## src/rtl/se_arbiter.sv

```systemverilog
// se_arbiter: shares one speaker tone path between N_SRC sound-effect players.
// Requests are latched, granted one at a time by fixed priority (index 0 highest),
// and the owner's enable/frequency is forwarded with one cycle of latency.
// A silent gap separates consecutive effects.
// Optional feature macro: SE_PREEMPT_EN. When it is defined, a pending higher-priority
// request aborts the current owner. When it is undefined, oStop is always 0.
module se_arbiter #(
    parameter int unsigned N_SRC         = 4,
    parameter int unsigned GAP_CYCLES    = 5000,
    parameter int unsigned START_TIMEOUT = 16,
    localparam int unsigned OW           = (N_SRC > 1) ? $clog2(N_SRC) : 1
) (
    input  logic                iClock,
    input  logic                iReset,
    input  logic [N_SRC-1:0]    iReq,
    output logic [N_SRC-1:0]    oTrig,
    output logic [N_SRC-1:0]    oStop,
    input  logic [N_SRC-1:0]    iBusy,
    input  logic [16*N_SRC-1:0] iFreq,
    output logic                oEnable,
    output logic [15:0]         oFreq,
    output logic [OW-1:0]       oOwner
);

    // A zero gap or timeout would never terminate the counter compare.
    localparam int unsigned GapEff   = (GAP_CYCLES == 0) ? 1 : GAP_CYCLES;
    localparam int unsigned StartEff = (START_TIMEOUT == 0) ? 1 : START_TIMEOUT;
    localparam int unsigned TMax     = (GapEff > StartEff) ? GapEff : StartEff;
    localparam int unsigned TW       = $clog2(TMax + 1);

    typedef enum logic [1:0] {
        StIdle,
        StStart,
        StPlay,
        StGap
    } state_e;

    state_e             state_q, state_d;
    logic [TW-1:0]      timer_q, timer_d;
    logic [OW-1:0]      owner_q, owner_d;
    logic [N_SRC-1:0]   pending_q, pending_d;
    logic [N_SRC-1:0]   trig_q, trig_d;
    logic [N_SRC-1:0]   stop_q, stop_d;
    logic               enable_q, enable_d;
    logic [15:0]        freq_q, freq_d;

    logic               active;
    logic [N_SRC-1:0]   owner_oh;
    logic [N_SRC-1:0]   pend_in;
    logic               grant_vld;
    logic [OW-1:0]      grant_idx;
    logic [N_SRC-1:0]   grant_oh;
    logic               own_busy;
    logic [15:0]        own_freq;
    logic               preempt;

    // Decode owner, merge this cycle's requests and pick the lowest pending index.
    always_comb begin
        active   = (state_q == StStart) || (state_q == StPlay);
        owner_oh = '0;
        for (int k = 0; k < N_SRC; k++) begin
            if (owner_q == OW'(k)) begin
                owner_oh[k] = 1'b1;
            end
        end
        // A re-request from the source already being served is dropped.
        pend_in   = pending_q | (iReq & ~(active ? owner_oh : '0));
        grant_vld = |pend_in;
        grant_idx = '0;
        for (int k = N_SRC - 1; k >= 0; k--) begin
            if (pend_in[k]) begin
                grant_idx = OW'(k);
            end
        end
        // Isolate the lowest set bit.
        grant_oh = pend_in & (~pend_in + N_SRC'(1));
        own_busy = |(iBusy & owner_oh);
        own_freq = '0;
        for (int k = 0; k < N_SRC; k++) begin
            if (owner_oh[k]) begin
                own_freq = iFreq[16*k +: 16];
            end
        end
    end

`ifdef SE_PREEMPT_EN
    logic [N_SRC-1:0] hi_mask;
    // Pending sources with a lower index than the owner abort the current effect.
    always_comb begin
        hi_mask = owner_oh - N_SRC'(1);
        preempt = active && |(pending_q & hi_mask);
    end
`else
    assign preempt = 1'b0;
`endif

    // State register with synchronous reset; reset does not stop the player itself.
    always_ff @(posedge iClock) begin
        if (iReset) begin
            state_q   <= StIdle;
            timer_q   <= '0;
            owner_q   <= '0;
            pending_q <= '0;
            trig_q    <= '0;
            stop_q    <= '0;
            enable_q  <= 1'b0;
            freq_q    <= '0;
        end else begin
            state_q   <= state_d;
            timer_q   <= timer_d;
            owner_q   <= owner_d;
            pending_q <= pending_d;
            trig_q    <= trig_d;
            stop_q    <= stop_d;
            enable_q  <= enable_d;
            freq_q    <= freq_d;
        end
    end

    // Next-state logic: grant, start timeout, play tracking and silent gap.
    always_comb begin
        state_d   = state_q;
        timer_d   = timer_q;
        owner_d   = owner_q;
        pending_d = pend_in;
        unique case (state_q)
            StIdle: begin
                if (grant_vld) begin
                    owner_d   = grant_idx;
                    pending_d = pend_in & ~grant_oh;
                    timer_d   = '0;
                    state_d   = StStart;
                end
            end
            StStart: begin
                if (preempt) begin
                    timer_d = '0;
                    state_d = StGap;
                end else if (own_busy) begin
                    state_d = StPlay;
                end else if (timer_q == TW'(StartEff - 1)) begin
                    // Player never answered; abandon the grant without retry.
                    timer_d = '0;
                    state_d = StGap;
                end else begin
                    timer_d = timer_q + TW'(1);
                end
            end
            StPlay: begin
                if (preempt || !own_busy) begin
                    timer_d = '0;
                    state_d = StGap;
                end
            end
            StGap: begin
                if (timer_q == TW'(GapEff - 1)) begin
                    timer_d = '0;
                    state_d = StIdle;
                end else begin
                    timer_d = timer_q + TW'(1);
                end
            end
            default: begin
                timer_d = '0;
                state_d = StIdle;
            end
        endcase
    end

    // Registered outputs: trigger on grant, stop on preempt, forward owner tone.
    always_comb begin
        trig_d   = '0;
        stop_d   = '0;
        enable_d = 1'b0;
        freq_d   = '0;
        if ((state_q == StIdle) && grant_vld) begin
            trig_d = grant_oh;
        end
        if (preempt) begin
            stop_d = owner_oh;
        end else if (active && own_busy) begin
            // Covers the START->PLAY edge so the tone starts one cycle after busy.
            enable_d = 1'b1;
            freq_d   = own_freq;
        end
    end

    assign oTrig   = trig_q;
    assign oStop   = stop_q;
    assign oEnable = enable_q;
    assign oFreq   = freq_q;
    assign oOwner  = owner_q;

endmodule

```

## config.mk

```make
export PLATFORM = ihp-sg13g2
export DESIGN_NAME = se_arbiter
export DESIGN_NICKNAME = d
export VERILOG_FILES = /design/src/rtl/se_arbiter.sv
export SDC_FILE = /design/constraint.sdc
export NUM_CORES = 1
export LEC_CHECK = 0
export ABC_CLOCK_PERIOD_IN_PS = 3400
export BUFFER_PORTS_ARGS = -buffer_cell sg13g2_buf_4
export CORE_ASPECT_RATIO = 1.2
export CORE_MARGIN = 35
export CORE_UTILIZATION = 55
export CTS_CLUSTER_DIAMETER = 150
export DETAILED_ROUTE_END_ITERATION = 12
export GPL_ROUTABILITY_DRIVEN = 0
export GPL_TIMING_DRIVEN = 0
export PLACE_DENSITY = 0.87
export SLEW_MARGIN = 10
export SYNTH_ARGS = -nofsm -noshare
export SYNTH_HDL_FRONTEND = slang
export SYNTH_SLANG_ARGS = --single-unit
```

## constraint.sdc

```tcl
create_clock -name iClock -period 3.4 [get_ports iClock]
set_input_delay 0.34 -clock iClock [delete_from_list [all_inputs] [get_ports iClock]]
set_output_delay 0.34 -clock iClock [all_outputs]
set_load 0.005 [all_outputs]
```

After elaboration in Yosys (flattened, before gate mapping)
Index checks and enable logic that the tools add are counted.

word-level totals
  flip-flop bits (word level) = 42

operators by class
  equality and inequality tests = 13
  bitwise operators = 10
  reduce and logical (&&, ||, !) cells = 12
  add/subtract/negate cells = 2
  muxes and demuxes = 28

operator list
  cell                   number
  $mux 13                5
  $mux 16                4
  $pmux 13 s4            1
  $mux 2                 9
  $and 4x4->4            4
  $add 13x1->13 const B  1
  $eq 13x13->1 const B   1
  $eq 13x4->1 const B    1
  $mux 4                 3
  $not 4->4              3
  $eq 2x2->1 const B     4
  $ne 2x2->1 const B     4
  $pmux 2 s4             1
  $reduce_or 4->1        2
  $mux 1                 5
  $add 4x1->4 const B    1
  $eq 2x1->1 const B     2
  $logic_not 2->1        2
  $or 4x4->4             1
  $reduce_and 4->1       1
  $reduce_or 2->1        2
  $ne 3x2->1 const B     1
  $reduce_and 3->1       1
  $logic_and 1x1->1      2
  3 further kinds        4

Logic depth before layout (Yosys ltp)
Gate-level depths: netlist of run 1.

  depth in word-level cells = 13
  gate-level depth with buffers = 8
  depth with buffers taken out = 6

Worst setup path after synthesis of run 1
Ideal clock, no wire load.

  kind = in2reg
  from = in iReq[0]
  to = reg timer_q[2]
  path buffers = 0
  setup time = 0.127 ns
  slack = 2.150 ns
  arrival = 1.123 ns
  data required time = 3.273 ns
  cell stages on the path = 6
  cell sequence = or2_1 -> nor4_2 -> and4_2 -> nor2_2 -> mux2_1 -> a21oi_2

on the way
  longest elaborated chain between the ends = 5

RTL lines
  item                               RTL line  RTL
  from (decl)                        15        input logic [N_SRC-1:0] iReq,
  $and 4x4->4                        67        pend_in = pending_q | (iReq & ~(active ? owner_oh : '0));
  $or 4x4->4                         67
  $reduce_or 4->1                    68        grant_vld = |pend_in;
  $ne 2x2->1 (no source line)        -
  $reduce_and 3->1 (no source line)  -
  to (signal assigned)               110       timer_q <= timer_d;
  to (decl)                          39        logic [TW-1:0] timer_q, timer_d;

Every way passes these cells.
A chain may end at the register's enable or synchronous reset.

Final worst setup path of run 1
  from = reg state_q[0]
  to = reg timer_q[7]

on the way
  longest elaborated chain between the ends = 9
  elaborated cells on any way between the ends = 15

RTL lines
  item                                      RTL line  RTL
  from (decl)                               38        state_e state_q, state_d;
  from (signal assigned)                    100       state_q <= StIdle;
  from (signal assigned)                    109       state_q <= state_d;
  $eq 2x1->1 or $eq 2x2->1 (tied branches)  59, 126
  $logic_or 1x1->1                          59        active = (state_q == StStart) || (state_q == StPlay);
  $mux 4                                    67
  $not 4->4                                 67
  $and 4x4->4                               67
  $or 4x4->4                                67
  $reduce_or 4->1                           68
  $ne 2x2->1 (no source line)               -
  $reduce_and 3->1 (no source line)         -

Parallel ways exist; a longest one is shown, timed or not.

==> flow_metrics.py, run 1 <==
metrics = {
    "layout": {
        "drive_gt1_frac": 0.298,
        "layout_commonest_cell": "sg13g2_buf_4",
        "area.growth.synth_to_final_pct": 44.9,
        "finish.net_count": 463,
        "layout.cells.most_common_list": "sg13g2_buf_4, sg13g2_dfrbpq_1, sg13g2_tiehi",
        "nFillCells": 301,
        "antennaDiodeCount": 0,
        "stdcell_area_um2": 6310,
        "post-route-util": 0.824,
    },
    "cts": {
        "max-clock-path-buffers": 2,
        "post-cts-setup-buffers": 0,
        "root_buffer": "sg13g2_buf_4",
        "cts_resized": 0,
        "clkSinkCount": 42,
        "worst_path_clk_slew_ns": 0.05,
        "htree_levels": 3,
        "cts_tree": "done",
        "hold_buffers": 0,
        "clock_latency_at_the_later_pin_of_the_worst_skew_pair_ns": 0.23,
        "tritoncts.num_buffers": 9,
    },
    "sta": {
        "tightest_slew_ns": 0.327,
        "final.setup.tns_ns": 0,
        "final-setup-viol-count": 0,
        "worst_slack_ns": 1.63,
        "grt_setup_unrepaired": "false",
        "finalMaxSlewViolations": 0,
        "max-slew-margin-rel": 0.870,
        "fanout_violations": 0,
        "number_of_hold_violations_in_the_final_report": 0,
        "post-route-min-period_ns": 1.77,
        "post-route-period-util": 0.522,
        "max_freq_ghz": 0.564,
        "worst_clock_skew_ns": 0.00594,
    },
    "critical_path": {
        "crit_path_max_fanout": 8,
        "setup.worst_path.end_class": "flop",
        "worst_path_most_repeated_cell": "sg13g2_buf_1",
        "worstPathArrival_ns": 1.89,
        "worst_path_dominant_cell_family": "buffers and inverters",
        "rrSetupSlack_ns": 1.63,
        "worst_ep_required_time_ns": 3.51,
        "slowest_delay_ns": 0.29,
        "crit_path_cell_trace": "buf_16 -> buf_1 -> xnor2_1 -> o21ai_1 -> nand4_1 -> buf_4 -> nand2_2 -> buf_1 -> or4_1 -> a21oi_2",
        "crit_buf_inv": 4,
        "cp-start-kind": "flop",
        "cpMaxStageDelayCell": "sg13g2_o21ai_1",
        "criticalPathCategory": "flop to flop",
    },
    "power_and_ir_drop": {
        "power_density_nw_per_um2": 193,
        "leakage_nw": 135,
        "vdd_ir_drop_max_mv": 1.50,
        "p_total_mw": 1.22,
    },
    "global_routing": {
        "grt_start_max_net_pins": 9,
        "grt_remaining_overflow": 0,
        "global_route.usage.total": 0.0696,
        "global_route_wire_length_before_repair_um": 18600,
        "initial_antenna_violation_count": 0,
        "first_global_vias": 2220,
    },
    "yosys": {
        "synthCells": 227,
        "synth_largest_area_cell": "sg13g2_dfrbpq_1",
        "distinct_cell_type_count_of_the_synthesized_netlist": 37,
        "synth_top_area_share": 0.472,
        "yosys_register_bits": 42,
        "syn_area_um2": 4360,
        "synth.top_cells.by_area": "sg13g2_dfrbpq_1, sg13g2_mux4_1, sg13g2_nor2b_1, sg13g2_a21oi_1, sg13g2_nor3_1",
        "number_of_warnings_reported_in_the_yosys_synthesis_log": 1,
        "synth_sequential_area_ratio": 0.472,
        "dominantRegCellSynth": "sg13g2_dfrbpq_1",
        "syn-mean-instance-area_um2": 19.2,
    },
    "floorplan": {
        "floorplan.rows": 25,
        "tap_cells": 0,
        "die_height_um": 168,
        "core_region_area_um2": 7670,
        "design.die.area_um2": 25300,
        "die_width_um": 151,
        "initial_core_util": 0.569,
        "io_pins": 101,
    },
    "route": {
        "wl_per_cell_um": 33.1,
        "drt-pass1-iter-count": 4,
        "remaining_drc_errors": 0,
        "viasPerCell": 5.64,
        "detail_route.iter0.violations": 182,
        "drt-total-wl_um": 13000,
        "detail-route-antenna-nets": 0,
        "routed-wl-metal4_um": 358,
        "metal2_length_um": 6640,
        "routed-via-count": 2217,
        "detailroute.wirelength.metal3_um": 6020,
    },
    "place": {
        "place_area_um2": 6150,
        "pre_cts_ws_ns": 1.69,
        "hpwl_dp_um": 11000,
        "placement.io_buffers": 96,
    },
    "job": {
        "max_cap_viol_count": 0,
    },
    "min_path": {
        "hold_path_class": "input pin to flop",
    },
    "outcome": {
        "outcome": "complete, no violations",
    },
}
## synth_stat cells (6+ instances only)
cell type / instances
sg13g2_dfrbpq_1: 42
sg13g2_nand4_1: 8
sg13g2_mux4_1: 17
sg13g2_inv_1: 8
sg13g2_nor2b_1: 17
sg13g2_nand2b_1: 6
sg13g2_o21ai_1: 9
sg13g2_nor2_1: 11
sg13g2_buf_1: 11
sg13g2_a21oi_1: 11
sg13g2_nand3_1: 7
sg13g2_and2_1: 6
sg13g2_nand2_1: 12
sg13g2_or2_1: 6
sg13g2_nor3_1: 11
## state kept, by name, indices dropped and copies added, names as in the netlist
register	flops
oEnable	1
oOwner	2
oTrig	4
state_q	2
timer_q	13
oFreq	16
pending_q	4
## logic make-up (layout without fill, tap and decap cells)
| logic type | Yosys count | after routing | share of synthesized area |
|---|---|---|---|
| simple gates | 106 | 106 | 0.235 |
| flops | 42 | 42 | 0.472 |
| compound gates | 27 | 27 | 0.0628 |
| buf+inv | 25 | 147 | 0.0504 |
| mux | 18 | 18 | 0.153 |
| xor+xnor | 7 | 7 | 0.0233 |
| other cells | 2 | 46 | 0.00333 |
## where the power goes
| group | total [mW] | switching (mW) | internal [mW] |
|---|---|---|---|
| logic | 0.274 | 0.113 | 0.161 |
| clock network | 0.223 | 0.120 | 0.103 |
| registers | 0.719 | 0.0116 | 0.708 |
## through the flow
step / cells / hold WS [ns]
2_1_floorplan: 271 / 0.301
3_3_place_gp: 367 / 0.324
3_5_place_dp: 378 / 0.330
4_1_cts: 393 / 0.326
5_1_grt: 393 / 0.331
6_report: 393 / 0.340
## path summary, 6_finish.rpt
kind | from | to | cells after the start
max | state_q[0] | timer_q[7] | 10
min | iReset | oTrig[0] | 3
max reg2reg | state_q[0] | timer_q[7] | 10
min reg2reg | timer_q[6] | timer_q[6] | 2
## layer usage
layer,global-route usage,share of wire,up-vias
Metal1,-,-,1154
Metal2,0.170,0.51,1003
Metal3,0.113,0.46,60
Metal4,0.00225,0.027,0
Metal5,0,0,-
## final cells by class
| cell class | count | area (um2) | area share |
|---|---|---|---|
| plain buffers | 17 | 176 | 0.0279 |
| clock buffers | 9 | 131 | 0.0207 |
| clock inverters | 6 | 32.7 | 0.00517 |
| inverters | 8 | 43.5 | 0.00690 |
| multi-input cells | 158 | 2070 | 0.327 |
| flip-flops and latches | 42 | 2060 | 0.326 |
| tie cells | 46 | 334 | 0.0529 |
| repair buffers | 107 | 1470 | 0.233 |
## worst reg2reg max path: stages, from the launching register on
cell,delay (ns)
sg13g2_dfrbpq_1,0.22
sg13g2_buf_16,0.09
sg13g2_buf_1,0.17
sg13g2_xnor2_1,0.15
sg13g2_o21ai_1,0.29
sg13g2_nand4_1,0.19
sg13g2_buf_4,0.14
sg13g2_nand2_2,0.04
sg13g2_buf_1,0.17
sg13g2_or4_1,0.14
sg13g2_a21oi_2,0.05
(Power assumes the default switching activity.)
==> run 2, diff against run 1 <==
ABC_AREA = 1   (was default)
ABC_CLOCK_PERIOD_IN_PS = 1500   (was 3400)
CORE_UTILIZATION = 45   (was 55)
PLACE_DENSITY = 0.76   (was 0.87)
clock period = 1.5 ns   (was 3.4 ns; I/O delays follow)
==> run 2 against run 1 <==
Synthesized cell count increased by 24%. Non-clock buffer count up 22. Fmax rose by 23%. Largest cell class is now registers.
==> flow_metrics.py, run 2 <==
metrics = {
    "layout": {
        "finish.net_count": 542,
        "drive_gt1_frac": 0.314,
        "antennaDiodeCount": 0,
        "instances_no_fill": 472,
        "post-route-util": 0.719,
        "layout_commonest_cell": "sg13g2_buf_4",
        "area.growth.synth_to_final_pct": 53.5,
        "largest_register_ffs": 16,
        "layout.cells.most_common_list": "sg13g2_buf_4, sg13g2_tiehi, sg13g2_dfrbpq_1",
    },
    "global_routing": {
        "grt-busiest-layer": "Metal2",
        "use_metal4": 0,
        "grt_start_max_net_pins": 9,
        "metal3_usage_grt": 0.107,
        "global_route_wire_length_before_repair_um": 18600,
        "grt_remaining_overflow": 0,
        "initial_antenna_violation_count": 0,
        "gr-usage-metal2": 0.144,
        "first_global_vias": 2458,
        "global_route.usage.total": 0.0620,
    },
    "sta": {
        "final.setup.tns_ns": 0,
        "tightest_slew_ns": 0.215,
        "post-route-min-period_ns": 1.44,
        "max_freq_ghz": 0.692,
        "final-setup-viol-count": 0,
        "worst_slack_ns": 0.0555,
        "max-slew-margin-rel": 0.914,
        "number_of_hold_violations_in_the_final_report": 0,
        "worst_clock_skew_ns": 0.00840,
        "holdWs_ns": 0.130,
        "fanout_violations": 0,
        "post-route-period-util": 0.963,
        "finalMaxSlewViolations": 0,
    },
    "floorplan": {
        "floorplan.rows": 27,
        "initial_core_util": 0.468,
        "die_height_um": 176,
        "die_width_um": 158,
        "core_region_area_um2": 8960,
        "io_pins": 101,
        "tap_cells": 0,
        "design.die.area_um2": 27800,
    },
    "cts": {
        "clkSinkCount": 42,
        "tritoncts.num_buffers": 9,
        "htree_levels": 3,
        "max-clock-path-buffers": 2,
        "clock_latency_at_the_later_pin_of_the_worst_skew_pair_ns": 0.23,
        "root_buffer": "sg13g2_buf_4",
        "worst_path_clk_slew_ns": 0.05,
        "cts_tree": "done",
    },
    "place": {
        "hpwl_dp_um": 11000,
        "placement.io_buffers": 95,
        "pre_cts_ws_ns": -0.268,
        "number_of_placed_instances_with_taps_included": 433,
    },
    "route": {
        "drt-pass1-iter-count": 4,
        "wl_per_cell_um": 27.8,
        "routed-via-count": 2551,
        "detail-route-antenna-nets": 0,
        "remaining_drc_errors": 0,
        "viasPerCell": 5.40,
        "drt-total-wl_um": 13100,
        "detail_route.iter0.violations": 155,
    },
    "power_and_ir_drop": {
        "vdd_ir_drop_max_mv": 6.05,
        "power_density_nw_per_um2": 598,
        "leakage_nw": 201,
    },
    "yosys": {
        "yosys_register_bits": 42,
        "synth_commonest_cells": "sg13g2_dfrbpq_1, sg13g2_nand2_1, sg13g2_a21oi_1",
        "synth_top_area_share": 0.490,
        "synthCells": 282,
        "number_of_warnings_reported_in_the_yosys_synthesis_log": 1,
        "syn_area_um2": 4200,
        "syn-mean-instance-area_um2": 14.9,
        "distinct_cell_type_count_of_the_synthesized_netlist": 25,
        "synth.top_cells.by_area": "sg13g2_dfrbpq_1, sg13g2_a21oi_1, sg13g2_a22oi_1, sg13g2_nand2_1, sg13g2_nor2_1",
        "synth_sequential_area_ratio": 0.490,
        "synth_largest_area_cell": "sg13g2_dfrbpq_1",
        "dominantRegCellSynth": "sg13g2_dfrbpq_1",
    },
    "min_path": {
        "hold_path_class": "input pin to flop",
        "timing.hold.worst.start": "iFreq[24]",
        "worstHoldPathCells": 3,
    },
    "critical_path": {
        "crit_path_max_fanout": 8,
        "worst_r2r_path_depth": 13,
        "cp-start-kind": "flop",
        "rrSetupSlack_ns": 0.06,
        "crit_start": "state_q[0]",
        "setup.worst_path.end_class": "flop",
        "crit-reg2reg-launch": "state_q[0]",
        "worstPathArrival_ns": 1.55,
        "worst_ep_required_time_ns": 1.61,
        "criticalPathCategory": "flop to flop",
    },
    "outcome": {
        "outcome": "complete, no violations",
    },
    "job": {
        "max_cap_viol_count": 0,
    },
}
run 2: cell types whose count changed after synthesis, moves of 11 or more:
| cell | previous run | this run |
|---|---|---|
| sg13g2_nand2_1 | 12 | 42 |
| sg13g2_a21oi_1 | 11 | 39 |
| sg13g2_inv_1 | 8 | 23 |
| sg13g2_a22oi_1 | 2 | 32 |
| sg13g2_nor2_1 | 11 | 22 |
| sg13g2_mux4_1 | 17 | 0 |
run 2: per-stage QoR:
stage / instance area [um2] / power (mW)
after floorplan: 4520 / 2.57
after global placement: 5900 / 3.03
after detailed placement: 5980 / 3.11
after CTS: 6230 / 3.70
after global routing: 6450 / 4.06
final: 6450 / 3.85
run 2: worst paths after layout:
path / end
setup / recovery: timer_q[10]
hold / removal: oFreq[8]
setup reg to reg: timer_q[10]
hold reg to reg: timer_q[4]
run 2: repair_timing:
| action | CTS | global route |
|---|---|---|
| setup buffers | 6 | 18 |
| setup endpoints to repair | 28 | 25 |
| hold buffers | 0 | 0 |
| pin swaps | 3 | 7 |
| resized for setup | 16 | 15 |
run 2: kinds of logic after synthesis:
family,Yosys count,synth area share
buffers and inverters,38,0.0687
flip-flops,42,0.490
other,2,0.00346
XOR/XNOR,4,0.0138
AND/OR/NAND/NOR,117,0.237
AO/OA/AOI/OAI,79,0.187
run 2: critical path, cell delays in order (launching register included):
cell	delay, ns
sg13g2_dfrbpq_2	0.24
sg13g2_xor2_1	0.13
sg13g2_buf_2	0.12
sg13g2_buf_1	0.08
sg13g2_nand2_1	0.06
sg13g2_a21oi_2	0.12
sg13g2_nand2_2	0.09
sg13g2_nor2_2	0.08
sg13g2_nor2b_2	0.05
sg13g2_buf_8	0.08
sg13g2_buf_4	0.09
sg13g2_o21ai_1	0.04
sg13g2_nand2_1	0.08
sg13g2_nor2b_1	0.06
run 2: metal layers:
metal   wire (um)  vias up
Metal5          0        -
Metal1          -     1336
Metal4        255        0
Metal2       6390     1156
Metal3       6490       59
run 2: final cells by class:
type	count	area, um2
fill	440	2520
sequential	42	2060
multi-input combinational	200	1880
timing repair buffer	131	1710
tie	46	334
buffer	15	163
clock buffer	9	131
inverter	23	131
clock inverter	6	32.7
run 2: power breakdown:
part | internal (mW) | total (mW) | switching [mW]
clock network | 0.233 | 0.518 | 0.284
logic | 0.715 | 1.48 | 0.764
registers | 1.78 | 1.86 | 0.0830
==> run 3, diff against run 2 <==
GPL_ROUTABILITY_DRIVEN = default   (was 0)
REMOVE_ABC_BUFFERS = 1   (was default)
==> run 3 against run 2 <==
Sequential power is essentially flat. Global-route usage shrank 0.089 points. Die area is the same. Core utilization shrank 1.1 points. Clock power shrank 4%. Count of clock-buffer cells in the layout is the same. Setup slack gained 0.044 ns. Final area shrank 1.5%.
==> flow_metrics.py, run 3 (synthesis gave the netlist of run 2 again) <==
metrics = {
    "layout": {
        "antennaDiodeCount": 0,
        "drive_gt1_frac": 0.324,
        "layout_commonest_cell": "sg13g2_buf_4",
        "area.growth.synth_to_final_pct": 51.2,
        "finish.net_count": 527,
        "largest_register_ffs": 16,
        "layout.cells.most_common_list": "sg13g2_buf_4, sg13g2_tiehi, sg13g2_nand2_1, sg13g2_a21oi_1, sg13g2_dfrbpq_1",
    },
    "sta": {
        "number_of_hold_violations_in_the_final_report": 0,
        "max_freq_ghz": 0.714,
        "post-route-min-period_ns": 1.40,
        "max-slew-margin-rel": 0.910,
        "worst_clock_skew_ns": 0.00391,
        "fanout_violations": 0,
        "tightest_slew_ns": 0.226,
        "finalMaxSlewViolations": 0,
        "final.setup.tns_ns": 0,
        "final-setup-viol-count": 0,
        "post-route-period-util": 0.933,
        "worst_slack_ns": 0.0999,
    },
    "critical_path": {
        "crit_start": "oOwner[1]",
        "cpMaxStageDelayCell": "sg13g2_dfrbpq_2",
        "worst_path_most_repeated_cell": "sg13g2_nand2_1",
        "reg2reg_to": "timer_q[12]",
        "cp-start-kind": "flop",
        "worstPathArrival_ns": 1.51,
        "crit_path_cell_trace": "buf_4 -> nor2_2 -> buf_8 -> nand2_1 -> nand2_2 -> o21ai_1 -> nor2b_2 -> buf_8 -> nand2_2 -> nand2_1 -> nand2_1 -> nor2b_1",
        "critical_path_capture_point": "timer_q[12]",
        "setup.worst_path.end_class": "flop",
        "crit_path_max_fanout": 8,
        "slowest_delay_ns": 0.22,
        "rrSetupSlack_ns": 0.1,
        "criticalPathCategory": "flop to flop",
        "worst_r2r_path_depth": 12,
        "crit-reg2reg-launch": "oOwner[1]",
        "worst_ep_required_time_ns": 1.61,
    },
    "global_routing": {
        "metal3_usage_grt": 0.110,
        "grt_start_max_net_pins": 9,
        "gr-usage-metal2": 0.136,
        "grt-busiest-layer": "Metal2",
        "global_route.usage.total": 0.0611,
        "initial_antenna_violation_count": 0,
        "global_route_wire_length_before_repair_um": 18200,
        "first_global_vias": 2412,
        "use_metal4": 0,
        "grt_remaining_overflow": 0,
    },
    "route": {
        "routed-via-count": 2488,
        "remaining_drc_errors": 0,
        "detail_route.iter0.violations": 120,
        "viasPerCell": 5.44,
        "detail-route-antenna-nets": 0,
        "drt-pass1-iter-count": 5,
        "drt-total-wl_um": 13000,
        "wl_per_cell_um": 28.4,
    },
    "cts": {
        "max-clock-path-buffers": 2,
        "clock_latency_at_the_later_pin_of_the_worst_skew_pair_ns": 0.23,
        "htree_levels": 3,
        "cts_tree": "done",
        "tritoncts.num_buffers": 9,
        "clkSinkCount": 42,
        "hold_buffers": 0,
        "worst_path_clk_slew_ns": 0.05,
        "root_buffer": "sg13g2_buf_4",
    },
    "floorplan": {
        "design.die.area_um2": 27800,
        "floorplan.rows": 27,
        "io_pins": 101,
        "die_height_um": 176,
        "core_region_area_um2": 8960,
        "initial_core_util": 0.468,
        "die_width_um": 158,
        "tap_cells": 0,
    },
    "min_path": {
        "hold_path_class": "input pin to flop",
        "worstHoldPathCells": 2,
    },
    "place": {
        "gp_congestion": 0.628,
        "hpwl_dp_um": 10800,
        "placement.io_buffers": 96,
        "pre_cts_ws_ns": -0.512,
    },
    "power_and_ir_drop": {
        "leakage_nw": 210,
        "power_density_nw_per_um2": 590,
        "vdd_ir_drop_max_mv": 7.48,
    },
    "job": {
        "max_cap_viol_count": 0,
    },
    "outcome": {
        "outcome": "complete, no violations",
    },
}
[run 3: metrics by stage]
stage | hold WS, ns | utilization | power, mW | cells | cell area, um2
floorplan | 0.203 | - | 2.46 | 311 | 4350
global placement | 0.275 | 0.641 | 2.92 | 407 | 5750
detailed placement | 0.279 | 0.657 | 3.02 | 426 | 5890
CTS | 0.0385 | 0.685 | 3.60 | 444 | 6150
global route | 0.0270 | 0.708 | 3.96 | 457 | 6350
finish | 0.0567 | 0.708 | 3.74 | 457 | 6350
[run 3: worst max-delay path, delay by kind of cell (launching register included)]
kind,cells,cell delay (ns)
flip-flops,1,0.22
AO/OA/AOI/OAI,1,0.17
buffers and inverters,3,0.31
AND/OR/NAND/NOR,8,0.59
[run 3: worst min-delay path by stage]
stage	slack [ns]	from	to
2_1_floorplan	0.20	iReset	oOwner[1]
3_3_place_gp	0.28	timer_q[2]	timer_q[2]
3_5_place_dp	0.28	timer_q[2]	timer_q[2]
4_1_cts	0.04	iReset	oOwner[1]
5_1_grt	0.03	iReset	oOwner[1]
6_report	0.06	iReset	oOwner[1]
[run 3: repair_timing]
item | 4_1_cts | 5_1_grt
setup buffers | 4 | 14
pin swaps | 3 | 4
gates resized for setup | 23 | 18
setup endpoints to repair | 33 | 25
[run 3: layout make-up]
cell class                      count  area [um2]
Clock inverter                      6        32.7
Clock buffer                        9         131
Fill cell                         448        2620
Timing Repair Buffer              131        1790
Tie cell                           46         334
Inverter                           23         127
Sequential cell                    42        2060
Multi-Input combinational cell    200        1870
[run 3: per-layer routing]
metal,vias up,routed length (um),part of all wire
Metal5,-,31,0.0024
Metal4,2,237,0.018
Metal2,1120,6070,0.47
Metal3,61,6640,0.51
Metal1,1305,-,-
[run 3: power breakdown]
group	switching (mW)	internal (mW)
Sequential	0.0804	1.78
Combinational	0.726	0.661
Clock	0.266	0.232
